--- config.mk ---
export PLATFORM = asap7
export DESIGN_NAME = spatz_offload_sequencer
export DESIGN_NICKNAME = d
export VERILOG_FILES = /design/src/rtl/spatz_offload_sequencer.sv
export SDC_FILE = /design/constraint.sdc
export NUM_CORES = 1
export LEC_CHECK = 0
export BUFFER_PORTS_ARGS = -buffer_cell BUFx2_ASAP7_75t_R
export CAP_MARGIN = 20
export CORE_UTILIZATION = 59
export CORNER = BC
export DETAILED_ROUTE_END_ITERATION = 12
export PLACE_DENSITY = 0.79
export SYNTH_ARGS = -nofsm -noshare
export SYNTH_HDL_FRONTEND = slang
export SYNTH_SLANG_ARGS = --single-unit
--- constraint.sdc ---
# times in ps, capacitances in fF
create_clock -name clk_i -period 390 [get_ports clk_i]
set_clock_uncertainty 20 [all_clocks]
set_input_delay 39 -clock clk_i [delete_from_list [all_inputs] [get_ports clk_i]]
set_output_delay 39 -clock clk_i [all_outputs]
set_load 2 [all_outputs]
--- src/rtl/spatz_offload_sequencer.sv ---
// Offload sequencer for Spatz: in-order instruction queue with head classification
// into VFU / VLSU / CSR issue paths, CSR drain serialisation and illegal-op reject.
//
// state | meaning
// ------+-------------------------------------------------------------
// RUN   | head issues to VFU/VLSU, illegal heads are rejected
// DRAIN | CSR at head; waiting for outstanding==0, then issue to CSR
module spatz_offload_sequencer #(
    parameter int unsigned QueueDepth     = 4,
    parameter int unsigned MaxOutstanding = 8,
    parameter int unsigned IdWidth        = 5
) (
    input  logic                                  clk_i,
    input  logic                                  rst_i,
    input  logic                                  req_valid_i,
    output logic                                  req_ready_o,
    input  logic [31:0]                           req_instr_i,
    input  logic [IdWidth-1:0]                    req_id_i,
    output logic                                  vfu_valid_o,
    input  logic                                  vfu_ready_i,
    output logic                                  vlsu_valid_o,
    input  logic                                  vlsu_ready_i,
    output logic                                  csr_valid_o,
    input  logic                                  csr_ready_i,
    output logic [31:0]                           issue_instr_o,
    output logic [IdWidth-1:0]                    issue_id_o,
    input  logic                                  retire_vfu_i,
    input  logic                                  retire_vlsu_i,
    output logic                                  rej_valid_o,
    output logic [IdWidth-1:0]                    rej_id_o,
    output logic [$clog2(MaxOutstanding+1)-1:0]   outstanding_o,
    output logic                                  busy_o
);

    localparam int unsigned PtrW = (QueueDepth > 1) ? $clog2(QueueDepth) : 1;
    localparam int unsigned CntW = $clog2(QueueDepth + 1);
    localparam int unsigned OutW = $clog2(MaxOutstanding + 1);

    localparam logic [6:0] OpVec     = 7'b1010111;
    localparam logic [6:0] OpLoadFp  = 7'b0000111;
    localparam logic [6:0] OpStoreFp = 7'b0100111;
    localparam logic [6:0] OpSystem  = 7'b1110011;

    typedef enum logic [1:0] {ClsVfu, ClsVlsu, ClsCsr, ClsIllegal} cls_e;
    typedef enum logic {StRun, StDrain} state_e;

    logic [31:0]        instr_q [QueueDepth];
    logic [31:0]        instr_d [QueueDepth];
    logic [IdWidth-1:0] id_q    [QueueDepth];
    logic [IdWidth-1:0] id_d    [QueueDepth];
    logic [PtrW-1:0]    rptr_q, rptr_d, wptr_q, wptr_d;
    logic [CntW-1:0]    cnt_q, cnt_d;
    logic [OutW-1:0]    out_q, out_d;
    state_e             state_q, state_d;

    logic               empty, full, push, pop, below_limit, issue_hs;
    logic               vfu_v, vlsu_v, csr_v, rej_v;
    logic [31:0]        head_instr;
    logic [IdWidth-1:0] head_id;
    cls_e               cls;
    logic [OutW:0]      out_sum, out_dec;

    assign empty       = (cnt_q == '0);
    assign full        = (cnt_q == CntW'(QueueDepth));
    assign head_instr  = instr_q[rptr_q];
    assign head_id     = id_q[rptr_q];
    assign below_limit = (out_q < OutW'(MaxOutstanding));

    // Ready only depends on fullness; a pop in the same cycle does not free a slot early.
    assign req_ready_o = !full && !rst_i;
    assign push        = req_valid_i && req_ready_o;

    // Decode the major opcode of the head entry.
    always_comb begin
        cls = ClsIllegal;
        case (head_instr[6:0])
            OpVec:               cls = ClsVfu;
            OpLoadFp, OpStoreFp: cls = ClsVlsu;
            OpSystem:            cls = ClsCsr;
            default:             cls = ClsIllegal;
        endcase
    end

    // Issue / reject decisions and FSM next state; valids depend only on registered state.
    always_comb begin
        state_d = state_q;
        pop     = 1'b0;
        vfu_v   = 1'b0;
        vlsu_v  = 1'b0;
        csr_v   = 1'b0;
        rej_v   = 1'b0;
        if (!empty) begin
            case (state_q)
                StRun: begin
                    case (cls)
                        ClsVfu: begin
                            vfu_v = below_limit;
                            pop   = vfu_v && vfu_ready_i;
                        end
                        ClsVlsu: begin
                            vlsu_v = below_limit;
                            pop    = vlsu_v && vlsu_ready_i;
                        end
                        ClsCsr:  state_d = StDrain;
                        default: begin
                            rej_v = 1'b1;
                            pop   = 1'b1;
                        end
                    endcase
                end
                StDrain: begin
                    csr_v = (out_q == '0);
                    if (csr_v && csr_ready_i) begin
                        pop     = 1'b1;
                        state_d = StRun;
                    end
                end
                default: state_d = StRun;
            endcase
        end
    end

    assign issue_hs = (vfu_v && vfu_ready_i) || (vlsu_v && vlsu_ready_i);

    // Queue storage and pointer bookkeeping; power-of-two depth lets pointers wrap naturally.
    always_comb begin
        instr_d = instr_q;
        id_d    = id_q;
        wptr_d  = wptr_q;
        rptr_d  = rptr_q;
        if (push) begin
            instr_d[wptr_q] = req_instr_i;
            id_d[wptr_q]    = req_id_i;
            wptr_d          = wptr_q + PtrW'(1);
        end
        if (pop) begin
            rptr_d = rptr_q + PtrW'(1);
        end
        cnt_d = cnt_q + CntW'(push) - CntW'(pop);
    end

    // Outstanding counter: issue and retires net out; underflow clamps at zero.
    always_comb begin
        out_sum = {1'b0, out_q} + (OutW+1)'(issue_hs);
        out_dec = (OutW+1)'(retire_vfu_i) + (OutW+1)'(retire_vlsu_i);
        out_d   = (out_sum < out_dec) ? '0 : OutW'(out_sum - out_dec);
    end

    // Control state with synchronous reset.
    always_ff @(posedge clk_i) begin
        if (rst_i) begin
            rptr_q  <= '0;
            wptr_q  <= '0;
            cnt_q   <= '0;
            out_q   <= '0;
            state_q <= StRun;
        end else begin
            rptr_q  <= rptr_d;
            wptr_q  <= wptr_d;
            cnt_q   <= cnt_d;
            out_q   <= out_d;
            state_q <= state_d;
        end
    end

    // Payload storage needs no reset; the empty flag masks stale entries.
    always_ff @(posedge clk_i) begin
        instr_q <= instr_d;
        id_q    <= id_d;
    end

    // A retire with nothing outstanding is a downstream protocol violation.
    always_ff @(posedge clk_i) begin
        if (!rst_i) begin
            assert (out_sum >= out_dec);
        end
    end

    assign vfu_valid_o   = vfu_v && !rst_i;
    assign vlsu_valid_o  = vlsu_v && !rst_i;
    assign csr_valid_o   = csr_v && !rst_i;
    assign rej_valid_o   = rej_v && !rst_i;
    assign rej_id_o      = rej_valid_o ? head_id : '0;
    assign issue_instr_o = (rst_i || empty) ? '0 : head_instr;
    assign issue_id_o    = (rst_i || empty) ? '0 : head_id;
    assign outstanding_o = rst_i ? '0 : out_q;
    assign busy_o        = !rst_i && (!empty || (out_q != '0));

endmodule

==> impl_results.md <==
- Status: finished clean
- Seq/Total Area, Yosys: 0.4167
- Area share of fa/ha/maj cells after synthesis: 0.003646
- Part of the cycle the worst path needs: 0.9692
- CTS tree: done
- Clk slew on worst S/H paths: 11 ps
- Slew @ Worst Pin: 165.4 ps
- GRT Total Usage: 0.1038
- Post-CTS Setup Bufs: 0
- IO Count: 97
- Final WL: 2101 um
- Syn_area_per_cell: 0.1267 um2
- Die X-Extent: 15.78 um
- Crit path DAT: 411 ps
- Ys async rst share: 0
- Pwr/cell area: 24850 nW/um2
- Htree depth: 4
- Final hold viol count: 0
- Share of layout cells above drive strength 1: 0.4045
- Post-DP HPWL: 1301 um
- Critical path class: reg -> reg
- Setup crit start: rptr_q[0]$_SDFFE_PP0P_
- Die Span Y: 15.78 um
- Clock Power Share: 0.174
- First-pass GRT wire length: 3414 um
- Min Hold Slack: 2.109 ps
- Placed cells: 1033
- Worst vdd ir: 7128 uV
- Remaining Overflow, GRT: 0
- Post-synthesis compound-gate area fraction: 0.2638
- RR Startpoint: rptr_q[0]$_SDFFE_PP0P_
- Max cap viols: 0
- Rows: 50
- Netlist Area Pre-Place: 112.0 um2
- DIE AREA: 248.9 um2
- Sequential share of power: 0.387
- Largest net degree at the start of global routing: 69
- Non-filler cells, final: 1215
- Net Count, Synth: 931
- Post-Layout Inst Area: 135.4 um2
- Clk Latency, worst-skew pair: 61 ps
- Detailed Routing Iterations Pass 1: 3
- Overall Power: 3.364 mW
- Slew Viols, Final: 0
- Yosys reg bits: 160
- Worst setup margin: 12.00 ps
- DR vias/cell: 6.724
- Root Buffer: BUFx4
- Sw frac: 0.3278
- Post-route setup TNS: 0 ps
- CTS sink count: 160
- Simple-gate share of the synthesized area: 0.2288
- Port Buf Inserts: 96
- Gpl congestion: 0.5832
- Final Util: 0.7312
- Dpl ws: 8.743 ps
- Sw power: 1.103 mW
- Yosys Warn Count: 1
- Hold Path Class: in -> reg
- Main synth FF type: DFFHQNx1
- Fin nets: 1149
- Initial core utilization: 0.6046
- DRC viols: 0
- Vias in the first global route: 7561
- Largest family of logic cells by synthesized area: compound AO/OA/AOI/OAI gates
- Min Tclk post-route: 378.0 ps
- Rel. slew slack: 0.4830
- WP data required: 423 ps
- TritonCTS Buffers: 17
- Gate power share: 0.439
- Fmax achieved: 2646 MHz
- Core footprint: 185.2 um2
- WL/cell: 1.729 um
- Via count: 8170
- Yosys cell types: 33
- RSZ-0062 raised after global routing: no
- Clock tree buffer depth: 2
- CP startpoint kind: register
- Layout area overhead: 20.93%
- XOR/XNOR Fraction of Synth Area: 0.01146
- Setup crit end kind: register
- # diodes: 0
- Int Pwr: 2.261 mW
- Initial detailed-routing violation count: 200
- Crit path max fanout: 27
- Hold Crit Start: req_instr_i[4]
- # fillers: 881
- Final setup viols: 0
- Antenna Nets Post-Route: 0
- Post-Syn Instances: 884
- Leak pwr: 84.11 nW
- Area after DPL: 119.1 um2
## final cells by class
cell class	count	area, um2	share of cell area
Timing Repair Buffer	264	20.15	0.1488
Multi-Input combinational cell	581	56.88	0.4201
Inverter	78	3.455	0.02552
Clock buffer	27	4.841	0.03575
Clock inverter	5	0.4666	0.003446
Tap cell	100	2.916	0.02154
Sequential cell	160	46.69	0.3448
## power groups by stage
stage | registers (mW) | logic, mW | clock network (mW)
floorplan | 1.30 | 1.23 | 0
global placement | 1.32 | 1.38 | 0
detailed placement | 1.32 | 1.39 | 0
CTS | 1.30 | 1.47 | 0.590
global route | 1.32 | 1.54 | 0.606
finish | 1.30 | 1.48 | 0.586
## cells by family (layout without fill, tap and decap cells)
kind of cell | Yosys count | after routing
buffers and inverters | 143 | 374
XOR/XNOR | 8 | 8
adder cells (fa/ha/maj) | 2 | 2
AND/OR/NAND/NOR | 290 | 290
flip-flops | 160 | 160
AO/OA/AOI/OAI | 281 | 281
## path summary, 6_finish.rpt
path | endpoint | slack [ps] | depth (start not counted)
setup / recovery | cnt_q[2]$_SDFF_PP0_ | 12 | 13
hold / removal | instr_q[36]$_DFFE_PP_ | 2 | 4
hold reg to reg | instr_q[90]$_DFFE_PP_ | 30 | 2
setup reg to reg | cnt_q[2]$_SDFF_PP0_ | 12 | 13
## per-layer routing
layer  global-route usage  share of wire  wire length, um
M2                 0.2377           0.38              808
M3                 0.2143           0.49             1035
M4                0.03132           0.10              214
M5                0.02098          0.020               43
M6                      0              0                0
M7                      0              0                0
## placed cells by master, fill, tap and decap left out, drive strengths merged, types with 3 or more instances in the layout
master	Yosys	routed
AO211	10	10
OA21	38	38
INV	78	83
AND2	20	20
AOI21	3	3
AO21	151	151
AOI211	6	6
XNOR2	7	7
NAND2	71	71
OA211	66	66
BUF	65	291
DFFHQN	160	160
OR3	13	13
AND3	12	12
AND4	4	4
OR2	4	4
NOR2	161	161
## state kept, by name (all words and copies together), names as in the netlist
name,count
out_q,4
instr_q,128
cnt_q,3
id_q,20
wptr_q,2
rptr_q,2
state_q,1
## cells in the mapped netlist (6+ instances only)
cell	number	area, um2
AND2x2	20	1.750
AND3x1	10	0.8748
AO211x2	10	2.333
AO21x1	151	13.21
AOI211x1	6	1.050
BUFx2	59	4.301
DFFHQNx1	160	46.66
INVx1	77	3.368
NAND2x1	71	6.211
NOR2x1	161	14.08
OA211x2	66	7.698
OA21x2	38	3.878
OR3x1	13	1.137
XNOR2x2	7	1.123
## repair_timing
| action | in CTS | in global routing |
|---|---|---|
| endpoints found under the setup margin | 5 | 1 |
| hold endpoints to repair | 152 | 2 |
| resized for setup | 1 | 1 |
| hold buffers | 149 | 1 |
## critical path, stage by stage (launching register included)
cell      delay (ps)
DFFHQNx3          57
BUFx6f            24
AND2x2            22
AO211x2           20
AOI22x1           19
AND5x1            34
OR5x1             18
AND3x2            30
OR2x2             24
AOI21x1           11
FAx1              19
XNOR2x2           28
XNOR2x2           20
AND2x2            14
No activity file was read; power rests on OpenSTA's default activity.
